`src/rtl/ps2_pkg.sv`:
```
// Shared types and constants for the PS/2 mouse packet receiver.
// Frame states, packet byte offsets and status byte bit positions.
`timescale 1ns/1ps
package ps2_pkg;

  typedef enum logic [1:0] {
    FS_IDLE,
    FS_DATA,
    FS_PARITY,
    FS_STOP
  } frame_state_e;

  localparam logic [1:0] BYTE_STATUS = 2'd0;
  localparam logic [1:0] BYTE_X      = 2'd1;
  localparam logic [1:0] BYTE_Y      = 2'd2;

  localparam int BIT_LEFT  = 0;
  localparam int BIT_RIGHT = 1;
  localparam int BIT_MID   = 2;
  localparam int BIT_SYNC  = 3;
  localparam int BIT_XSIGN = 4;
  localparam int BIT_YSIGN = 5;
  localparam int BIT_XOVF  = 6;
  localparam int BIT_YOVF  = 7;

endpackage

```
`src/rtl/ps2_line_filter.sv`:
```
// PS/2 line conditioning: two-flop synchronisers, clock debounce,
// falling-edge strobe of the debounced clock and synced data bit.
`timescale 1ns/1ps
module ps2_line_filter #(
  parameter int FILTER_LEN = 8
) (
  input  logic clk,
  input  logic rst_n,
  input  logic ps2_clk_i,
  input  logic ps2_data_i,
  output logic fall_o,
  output logic data_o
);

  localparam int CW = $clog2(FILTER_LEN + 1);

  logic [1:0]    csync_q, csync_d;
  logic [1:0]    dsync_q, dsync_d;
  logic          filt_q, filt_d;
  logic          fall_q, fall_d;
  logic [CW-1:0] cnt_q, cnt_d;

  // Filtered clock moves only after FILTER_LEN consecutive differing samples
  always_comb begin
    csync_d = {csync_q[0], ps2_clk_i};
    dsync_d = {dsync_q[0], ps2_data_i};
    filt_d  = filt_q;
    fall_d  = 1'b0;
    cnt_d   = '0;
    if (csync_q[1] != filt_q) begin
      if (cnt_q == CW'(FILTER_LEN - 1)) begin
        filt_d = csync_q[1];
        fall_d = filt_q;
      end else begin
        cnt_d = cnt_q + 1'b1;
      end
    end
  end

  // Register stage; lines idle high out of reset
  always_ff @(posedge clk) begin
    if (!rst_n) begin
      csync_q <= 2'b11;
      dsync_q <= 2'b11;
      filt_q  <= 1'b1;
      fall_q  <= 1'b0;
      cnt_q   <= '0;
    end else begin
      csync_q <= csync_d;
      dsync_q <= dsync_d;
      filt_q  <= filt_d;
      fall_q  <= fall_d;
      cnt_q   <= cnt_d;
    end
  end

  assign fall_o = fall_q;
  assign data_o = dsync_q[1];

endmodule

```
`src/rtl/ps2_mouse_packet_rx.sv`:
```
// PS/2 mouse receiver: 11-bit frame FSM, 3-byte packet assembly
// and a mid-frame/mid-packet inactivity timeout.
`timescale 1ns/1ps
module ps2_mouse_packet_rx
  import ps2_pkg::*;
#(
  parameter int FILTER_LEN  = 8,
  parameter int TIMEOUT_CYC = 200000
) (
  input  logic        CLK100MHZ,
  input  logic        CPU_RESETN,
  input  logic        PS2_CLK,
  input  logic        PS2_DATA,
  output logic [23:0] packet,
  output logic        packet_valid,
  output logic        frame_err,
  output logic        timeout_err,
  output logic [1:0]  byte_idx
);

  localparam int TW = $clog2(TIMEOUT_CYC);
  localparam logic [TW-1:0] T_MAX = TW'(TIMEOUT_CYC - 1);

  logic fall;
  logic bit_in;

  frame_state_e  state_q, state_d;
  logic [2:0]    bcnt_q, bcnt_d;
  logic [7:0]    sh_q, sh_d;
  logic          par_ok_q, par_ok_d;
  logic [1:0]    idx_q, idx_d;
  logic [7:0]    b0_q, b0_d;
  logic [7:0]    b1_q, b1_d;
  logic [23:0]   pkt_q, pkt_d;
  logic          pv_q, pv_d;
  logic          fe_q, fe_d;
  logic          te_q, te_d;
  logic [TW-1:0] tmr_q, tmr_d;

  ps2_line_filter #(
    .FILTER_LEN(FILTER_LEN)
  ) u_filt (
    .clk       (CLK100MHZ),
    .rst_n     (CPU_RESETN),
    .ps2_clk_i (PS2_CLK),
    .ps2_data_i(PS2_DATA),
    .fall_o    (fall),
    .data_o    (bit_in)
  );

  // Frame decode on each fall; packet assembly on accepted bytes; timeout
  always_comb begin
    state_d  = state_q;
    bcnt_d   = bcnt_q;
    sh_d     = sh_q;
    par_ok_d = par_ok_q;
    idx_d    = idx_q;
    b0_d     = b0_q;
    b1_d     = b1_q;
    pkt_d    = pkt_q;
    pv_d     = 1'b0;
    fe_d     = 1'b0;
    te_d     = 1'b0;
    tmr_d    = tmr_q;
    if (fall) begin
      tmr_d = '0;
      unique case (state_q)
        FS_IDLE: begin
          if (!bit_in) begin
            state_d = FS_DATA;
            bcnt_d  = 3'd0;
          end else begin
            fe_d = 1'b1;
          end
        end
        FS_DATA: begin
          sh_d   = {bit_in, sh_q[7:1]};
          bcnt_d = bcnt_q + 3'd1;
          if (bcnt_q == 3'd7) state_d = FS_PARITY;
        end
        FS_PARITY: begin
          par_ok_d = ^{sh_q, bit_in};
          state_d  = FS_STOP;
        end
        FS_STOP: begin
          state_d = FS_IDLE;
          if (par_ok_q && bit_in) begin
            unique case (idx_q)
              BYTE_STATUS: begin
                if (sh_q[BIT_SYNC]) begin
                  b0_d  = sh_q;
                  idx_d = BYTE_X;
                end else begin
                  fe_d = 1'b1;
                end
              end
              BYTE_X: begin
                b1_d  = sh_q;
                idx_d = BYTE_Y;
              end
              BYTE_Y: begin
                pkt_d = {sh_q, b1_q, b0_q};
                pv_d  = 1'b1;
                idx_d = BYTE_STATUS;
              end
              default: idx_d = BYTE_STATUS;
            endcase
          end else begin
            fe_d  = 1'b1;
            idx_d = BYTE_STATUS;
          end
        end
        default: state_d = FS_IDLE;
      endcase
    end else if (state_q != FS_IDLE || idx_q != BYTE_STATUS) begin
      if (tmr_q == T_MAX) begin
        te_d    = 1'b1;
        state_d = FS_IDLE;
        idx_d   = BYTE_STATUS;
        tmr_d   = '0;
      end else begin
        tmr_d = tmr_q + 1'b1;
      end
    end
  end

  // State and output registers
  always_ff @(posedge CLK100MHZ) begin
    if (!CPU_RESETN) begin
      state_q  <= FS_IDLE;
      bcnt_q   <= '0;
      sh_q     <= '0;
      par_ok_q <= 1'b0;
      idx_q    <= BYTE_STATUS;
      b0_q     <= '0;
      b1_q     <= '0;
      pkt_q    <= '0;
      pv_q     <= 1'b0;
      fe_q     <= 1'b0;
      te_q     <= 1'b0;
      tmr_q    <= '0;
    end else begin
      state_q  <= state_d;
      bcnt_q   <= bcnt_d;
      sh_q     <= sh_d;
      par_ok_q <= par_ok_d;
      idx_q    <= idx_d;
      b0_q     <= b0_d;
      b1_q     <= b1_d;
      pkt_q    <= pkt_d;
      pv_q     <= pv_d;
      fe_q     <= fe_d;
      te_q     <= te_d;
      tmr_q    <= tmr_d;
    end
  end

  assign packet       = pkt_q;
  assign packet_valid = pv_q;
  assign frame_err    = fe_q;
  assign timeout_err  = te_q;
  assign byte_idx     = idx_q;

endmodule
```
`config.mk`:
```
export PLATFORM = asap7
export DESIGN_NAME = ps2_mouse_packet_rx
export DESIGN_NICKNAME = d
export VERILOG_FILES = /design/src/rtl/ps2_pkg.sv /design/src/rtl/ps2_line_filter.sv /design/src/rtl/ps2_mouse_packet_rx.sv
export SDC_FILE = /design/constraint.sdc
export NUM_CORES = 1
export LEC_CHECK = 0
export ABC_CLOCK_PERIOD_IN_PS = 275
export BUFFER_PORTS_ARGS = -buffer_cell BUFx2_ASAP7_75t_R
export CAP_MARGIN = 20
export CORE_MARGIN = 1
export CORE_UTILIZATION = 55
export CORNER = BC
export DETAILED_ROUTE_END_ITERATION = 6
export PLACE_DENSITY_LB_ADDON = 0.25
export SYNTH_ARGS = -nofsm -noshare
export SYNTH_HDL_FRONTEND = slang
export SYNTH_SLANG_ARGS = --single-unit
```
`constraint.sdc`:
```
# times in ps, capacitances in fF
create_clock -name CLK100MHZ -period 275 [get_ports CLK100MHZ]
set_clock_uncertainty 10 [all_clocks]
set_input_delay 13.75 -clock CLK100MHZ [delete_from_list [all_inputs] [get_ports CLK100MHZ]]
set_output_delay 13.75 -clock CLK100MHZ [all_outputs]
set_load 3 [all_outputs]
```
==> flow_summary.ini, run 1 <==
[status]
status = finished clean

[yosys]
ys_seq_elements = 87
synth_warnings = 1
ys.flop_type = DFFHQNx1
synth.distinct_cells = 33
syn_nets = 397
syn_inst = 393
netlist_top_cells_count = 87 x DFFHQNx1, 61 x NAND2x1, 55 x INVx1
yosysMostFrequentCell = DFFHQNx1
syn_area_per_cell_um2 = 0.138
synthArstFlopShare_pct = 0
synth.area.top_cells = DFFHQNx1 47%, OA211x2 11%, NAND2x1 9.9%
yosysSeqAreaShare_pct = 46.9
syn_area_um2 = 54.1
yosys.area.top_type = DFFHQNx1
synth_top_area_share_pct = 46.9

[placement]
routabilityCongestion = 0.506
placed_area_um2 = 56.9
dpl_worst_slack_ps = 42.9
port_buffers = 32
hpwl_um = 533

[finish]
fin_area_um2 = 58.8
syn_to_final_growth_pct = 8.59
fin_nets = 430
antenna_cells = 0
fillers = 520
drive_gt1_share_pct = 37.0

[pwr]
ir_drop_uv = 3840
powerDensity_nw_per_um2 = 12500
total_power_uw = 733
power.leakage_uw = 0.0391

[cts]
clkTransAtPathRegs_ps = 30
cts_sinks = 87
cts_tree = done
cts.htree.levels = 3
clk_latency_ps = 49
clock_path_buffers = 2
root_buffer = BUFx2
cts_buffers = 9

[flow_run]
cap_violations = 0

[worst_setup_path]
crit_fanout = 11
start_kind = register
worst_ep_required_time_ps = 306
path_cells = AND4x2, OR3x2, OR5x1, XOR2x2, AND2x4
endpoint_kind = register
crit_family = simple AND/OR/NAND/NOR gates
cp_num_buf_inv = 0
critical_path_class = reg -> reg
cp_slowest_stage_delay_ps = 65
worst_path_max_delay_cell = DFFHQNx1
critPathArrivalTime_ps = 263

[timing]
hold_ws_ps = 0.920
max_slew_margin_pct = 67.4
hold_viol_final = 0
worst_pin_slew_ps = 104
setup_viol = 0
rsz0062_at_grt = no
setup_ws_ps = 43.4
final.min_clock_period_ps = 232
timing.final.crit_share_pct = 84.2
report.final.slew_viol_count = 0
max_freq_mhz = 4320
setup_tns_ps = 0

[global_routing]
grt.overflow.total = 0
grt_pass1_vias = 3072
globalRoute.busiestLayer = M2
grt_pass1_wl_um = 1320
m4_usage_pct = 2.83
grt_max_degree = 38
gr-usage-m3_pct = 14.3
grtUsagem2_pct = 15.8
grt_usage_pct = 7.32

[drt]
avgViaCountPerCell = 6.51
wl_per_cell_um = 1.56
first_pass_iters = 4
finalWirelength_um = 785
num_vias = 3269
drc = 0
antenna_left = 0
drt-initial-drc-count = 88

[die]
ios = 33
start_util_pct = 56.4
die-height_um = 11.9
coreArea_um2 = 96.1
rows = 36
fp.dieW_um = 11.9
die_area_um2 = 142

[hold_path]
min_path_type = in -> reg
## through the flow
stage,std cells,util (%)
after global placement,478,59.2
after detailed placement,478,59.2
after CTS,501,61.1
after floorplan,393,-
final,502,61.2
after global routing,502,61.2
## registers in the layout (all words and copies together), names as in the netlist
signal          count
u_filt.csync_q      2
sh_q                8
packet_valid        1
state_q             2
timeout_err         1
u_filt.cnt_q        4
b0_q                8
b1_q                8
u_filt.dsync_q      2
frame_err           1
par_ok_q            1
tmr_q              18
packet             24
byte_idx            2
u_filt.fall_o       1
bcnt_q              3
u_filt.filt_q       1
## per-layer routing
| layer | wire (um) | vias to the layer above |
|---|---|---|
| M1 | - | 1378 |
| M2 | 320 | 1749 |
| M3 | 381 | 110 |
| M4 | 55 | 32 |
| M5 | 28 | 0 |
| M6 | 0 | 0 |
| M7 | 0 | - |
## layout make-up
type	instances	area (um^2)	share of cell area (%)
clock buffer	12	1.04	1.76
multi-input combinational	228	24.3	41.4
tap	72	2.10	3.57
inverter	56	2.48	4.22
clock inverter	3	0.219	0.372
sequential	87	25.4	43.2
timing repair buffer	44	3.25	5.53
## power breakdown
part | leakage [uW] | switching (uW) | internal [uW]
Sequential | 0.0142 | 1.24 | 474
Combinational | 0.0241 | 9.14 | 6.39
Clock | 0.000853 | 158 | 83.7
Total | 0.0391 | 168 | 564
## cell usage in the layout, fill, tap and decap left out
cell	instances
AND2x2	7
AND2x4	3
AND3x1	22
AND3x2	2
AND4x1	5
AND4x2	1
AND5x1	1
AND5x2	1
AO21x1	2
AO22x1	1
AOI211x1	7
AOI21x1	1
BUFx12	1
BUFx2	52
BUFx3	3
DFFHQNx1	87
INVx1	55
INVx3	4
NAND2x1	61
NOR2x1	5
NOR2x2	1
OA211x2	52
OA21x2	7
OAI21x1	7
OR2x2	7
OR3x1	11
OR3x2	2
OR4x1	3
OR4x2	1
OR5x1	3
XNOR2x2	9
XOR2x2	6
## tightest hold or removal path: cells and delay by family
kind	cells	cell delay (ps)
simple gates	1	10
buf+inv	2	46
## path summary, 6_finish.rpt
check / slack (ps) / endpoint / from / cells past startpoint
max: 43 / tmr_q[13] / state_q[1] / 5
min: 0.9 / u_filt.csync_q[1] / CPU_RESETN / 3
max reg2reg: 43 / tmr_q[13] / state_q[1] / 5
min reg2reg: 20 / u_filt.csync_q[1] / u_filt.csync_q[0] / 1
## logic make-up (layout without fill, tap and decap cells)
logic type                after synthesis  after routing  synth area share, %
AOI/OAI and AO/OA                      77             77                 17.1
and+or+nand+nor                       136            136                 23.4
xor gates and xnor gates               15             15                 4.44
DFF                                    87             87                 46.9
buffers and inverters                  78            115                 8.19
## repair_timing
item                                   in CTS  in global routing
setup buffers                               0                  0
endpoints found under the hold margin       7                  1
hold buffers                                8                  1
gates resized for setup                     0                  0
Note: power is estimated with default switching activity, not from simulation.
==> inputs of run 2 (changes only) <==
- ABC_CLOCK_PERIOD_IN_PS: 275 -> 240
- clock period: 275 -> 240 ps (I/O delays scaled with it)
==> run 2 against run 1 <==
  * Core utilization grew 1.4 points
  * Largest power group unchanged
  * Global-route usage shrank 0.12 points
  * Combinational power grew 15%
  * Fmax grew 5.3%
  * Flip-flop and latch count is the same
  * Critical path depth is the same
  * First-iteration DRC count grew 28%
  * Sequential power grew 14%
==> flow_summary.ini, run 2 (synthesis results as in run 1) <==
[cts]
cts_sinks = 87
ctsResizeCount = 0
ctsHoldBuffers = 8
clock_path_buffers = 2
root_buffer = BUFx2
cts.htree.levels = 3
clk_latency_ps = 49
cts_buffers = 9
cts_tree = done
clkTransAtPathRegs_ps = 31
cts_setup_buffers = 0

[finish]
ff_latch_area_um2 = 25.4
fillers = 493
layout_common_cells = 87 x DFFHQNx1, 61 x NAND2x1, 55 x INVx1, 52 x OA211x2, 52 x BUFx2
multi_input_area_um2 = 24.3
antenna_cells = 0
instances_no_fill = 513
largest_reg_flops = 24
drive_gt1_share_pct = 38.5
syn_to_final_growth_pct = 11.1
fin_nets = 440
final_common_cell = DFFHQNx1

[pwr]
powerDensity_nw_per_um2 = 15200
ir_drop_uv = 6490
power.leakage_uw = 0.0410

[die]
rows = 36
fp.dieW_um = 11.9
start_util_pct = 56.4
die_area_um2 = 142
die-height_um = 11.9
coreArea_um2 = 96.1
ios = 33

[timing]
max_freq_mhz = 4550
timing.final.crit_share_pct = 91.6
setup_tns_ps = 0
worst_pin_slew_ps = 68.1
report.final.slew_viol_count = 0
hold_viol_final = 0
setup_viol = 0
final.min_clock_period_ps = 220
rsz0062_at_grt = no
max_slew_margin_pct = 78.7

[worst_setup_path]
worst_path_max_delay_cell = DFFHQNx1
critPathArrivalTime_ps = 250
r2r_slack_ps = 20
crit_fanout = 8
cp_slowest_stage_delay_ps = 48
worst_ep_required_time_ps = 270
critical_path_class = reg -> reg
path_cells = OR4x1, OR3x2, OR5x1, XOR2x2, AND2x4
start_kind = register
endpoint_kind = register

[global_routing]
grt_usage_pct = 7.21
grt_max_degree = 41
grt_pass1_wl_um = 1340
grt_pass1_vias = 3145
grt.overflow.total = 0

[hold_path]
min_path_type = in -> reg

[drt]
finalWirelength_um = 790
num_vias = 3295
first_pass_iters = 4
antenna_left = 0
drt-initial-drc-count = 113
avgViaCountPerCell = 6.42
drc = 0
wl_per_cell_um = 1.54

[status]
status = finished clean

[placement]
hpwl_um = 547
routabilityCongestion = 0.502
dp.cells = 487
port_buffers = 32

[flow_run]
cap_violations = 0
[run 2: cell count changes in the layout (fill, tap and decap cells not counted), sizes merged]
cell  before  now
BUF       56   67
[run 2: layout make-up]
cell class                      instances  share of cell area (%)
Clock buffer                           13                    2.52
Clock inverter                          3                   0.412
Inverter                               56                    4.12
Multi-Input combinational cell        228                    40.5
Sequential cell                        87                    42.2
Tap cell                               72                    3.49
Timing Repair Buffer                   54                    6.83
[run 2: layer usage]
layer / vias to the layer above / global-route usage, % / wire [um]
M1: 1399 / - / -
M6: 0 / 0 / 0
M2: 1748 / 16.7 / 335
M4: 23 / 2.11 / 51
M5: 0 / 2.67 / 22
M7: - / 0 / 0
M3: 125 / 13.9 / 381
[run 2: final timing paths]
| kind | start | endpoint | cells past startpoint |
|---|---|---|---|
| worst min-delay path | CPU_RESETN | byte_idx[0] | 3 |
| worst max-delay path | tmr_q[1] | tmr_q[11] | 5 |
| worst min register to register | u_filt.csync_q[0] | u_filt.csync_q[1] | 1 |
| worst max register to register | tmr_q[1] | tmr_q[11] | 5 |
[run 2: worst max-delay path: cells and delay by family (launching register included)]
kind	cells	cell delay, ps
XOR/XNOR	1	29
AND/OR/NAND/NOR	4	123
flip-flops	1	48
[run 2: power breakdown]
part | switching [uW] | leakage (uW) | internal (uW)
logic | 10.5 | 0.0254 | 7.55
registers | 1.43 | 0.0142 | 544
clock network | 191 | 0.00139 | 158
[run 2: through the flow]
stage | util [%] | setup WS (ps) | total power (uW) | hold WS [ps] | cell area (um^2)
2_1_floorplan | - | 25.6 | 581 | 6.55 | 54.1
3_3_place_gp | 60.0 | 24.4 | 581 | 18.1 | 57.7
3_5_place_dp | 60.0 | 21.4 | 581 | 18.3 | 57.7
4_1_cts | 62.5 | 21.8 | 915 | 0.0231 | 60.0
5_1_grt | 62.6 | 17.3 | 933 | 2.15 | 60.2
6_report | 62.6 | 20.1 | 912 | 3.22 | 60.2
==> inputs of run 3 (changes only) <==
- HOLD_SLACK_MARGIN: not set -> 6.0
==> run 3 against run 2 <==
  * Cell count unchanged
  * Flip-flop and latch count unchanged
  * Clock power about the same
  * Core utilization unchanged
  * Global-route usage about the same
  * Critical path depth unchanged
  * Worst setup slack improved by 0.23 ps
  * Design area unchanged
  * Sequential share of layout area unchanged
==> flow_summary.ini, run 3 (synthesis results as in run 1) <==
[cts]
cts_tree = done
clock_path_buffers = 2
cts_sinks = 87
ctsHoldBuffers = 10
clk_latency_ps = 48
ctsResizeCount = 0
clkTransAtPathRegs_ps = 30
cts_buffers = 9
root_buffer = BUFx2
cts_setup_buffers = 0
cts.htree.levels = 3

[global_routing]
grt_pass1_vias = 3168
grt.overflow.total = 0
grt_max_degree = 41
grt_usage_pct = 7.25
grt_pass1_wl_um = 1350

[status]
status = finished clean

[drt]
finalWirelength_um = 789
drt-initial-drc-count = 131
num_vias = 3259
first_pass_iters = 4
wl_m3_um = 379
drc = 0
wl_per_cell_um = 1.54
wl_m2_um = 338
antenna_left = 0
dr_wl_m4_um = 49
avgViaCountPerCell = 6.35

[die]
die_area_um2 = 142
rows = 36
ios = 33
fp.dieW_um = 11.9
start_util_pct = 56.4
coreArea_um2 = 96.1
die-height_um = 11.9

[finish]
fin_nets = 440
largest_reg_flops = 24
layout_common_cells = 87 x DFFHQNx1, 61 x NAND2x1, 55 x INVx1, 52 x OA211x2, 52 x BUFx2
drive_gt1_share_pct = 38.5
final_common_cell = DFFHQNx1
antenna_cells = 0
syn_to_final_growth_pct = 11.1
fillers = 493

[worst_setup_path]
r2r_slack_ps = 20
crit_family = simple AND/OR/NAND/NOR gates
start_kind = register
rr_startpoint = tmr_q[1]
cp.depth = 5
worst_path_max_delay_cell = DFFHQNx1
path_cells = OR4x1, OR3x2, OR5x1, XOR2x2, AND2x4
worst_ep_required_time_ps = 270
critPathArrivalTime_ps = 250
cp_num_buf_inv = 0
ff2ff_path_depth = 5
critical_path_class = reg -> reg
r2r_end = tmr_q[11]
crit_fanout = 8
endpoint_kind = register
cp_slowest_stage_delay_ps = 48

[pwr]
power.leakage_uw = 0.0410
total_power_uw = 911
ir_drop_uv = 6480
powerDensity_nw_per_um2 = 15100

[timing]
max_slew_margin_pct = 78.0
setup_tns_ps = 0
timing.final.crit_share_pct = 91.5
worst_pin_slew_ps = 70.2
max_freq_mhz = 4550
rsz0062_at_grt = no
report.final.slew_viol_count = 0
setup_viol = 0
final.min_clock_period_ps = 220
hold_viol_final = 0

[hold_path]
holdPathEnd = u_filt.dsync_q[0]
min_path_type = in -> reg
hp-start = PS2_DATA
hold_depth = 6

[flow_run]
cap_violations = 0

[placement]
hpwl_um = 547
port_buffers = 32
routabilityCongestion = 0.502
[run 3: cell counts in the layout (fill, tap and decap cells not counted)]
No cell type changed its count.
[run 3: power by group]
part           switching (uW)  internal [uW]
combinational            10.4           7.55
clock                     190            158
sequential               1.41            544
total                     202            709
[run 3: per-stage QoR]
step / setup slack, ps / area, um^2 / utilization [%] / cells / hold WS, ps
final: 20.3 / 60.2 / 62.6 / 513 / 13.8
after global routing: 17.3 / 60.2 / 62.6 / 513 / 11.1
after CTS: 21.8 / 60.2 / 62.6 / 513 / 11.9
after detailed placement: 21.4 / 57.7 / 60.0 / 487 / 18.3
after global placement: 24.4 / 57.7 / 60.0 / 487 / 18.1
after floorplan: 25.6 / 54.1 / - / 393 / 6.55
[run 3: worst max path at each step]
| stage | from | to | slack [ps] |
|---|---|---|---|
| finish | tmr_q[1] | tmr_q[11] | 20 |
| global route | tmr_q[1] | tmr_q[11] | 17 |
| CTS | tmr_q[1] | tmr_q[11] | 22 |
| detailed placement | tmr_q[1] | tmr_q[11] | 21 |
| global placement | tmr_q[1] | tmr_q[11] | 24 |
| floorplan | tmr_q[0] | tmr_q[11] | 26 |
[run 3: per-layer routing]
| metal | global-route usage, % | share of wire (%) |
|---|---|---|
| M2 | 16.7 | 43 |
| M3 | 14.0 | 48 |
| M4 | 2.20 | 6.2 |
| M5 | 2.67 | 2.8 |
| M6 | 0 | 0 |
| M7 | 0 | 0 |
[run 3: cell type report]
class	instances	area [um^2]	share of cell area [%]
flip-flops and latches	87	25.4	42.2
multi-input cells	228	24.3	40.5
clock buffers	13	1.52	2.52
inverters	56	2.48	4.12
clock inverters	3	0.248	0.412
repair buffers	54	4.11	6.83
well taps	72	2.10	3.49
[run 3: tightest hold or removal path, stage by stage]
cell and delay, ps:
BUFx2 11, BUFx2 12, BUFx2 12, BUFx2 12, OR2x2 14, BUFx2 12
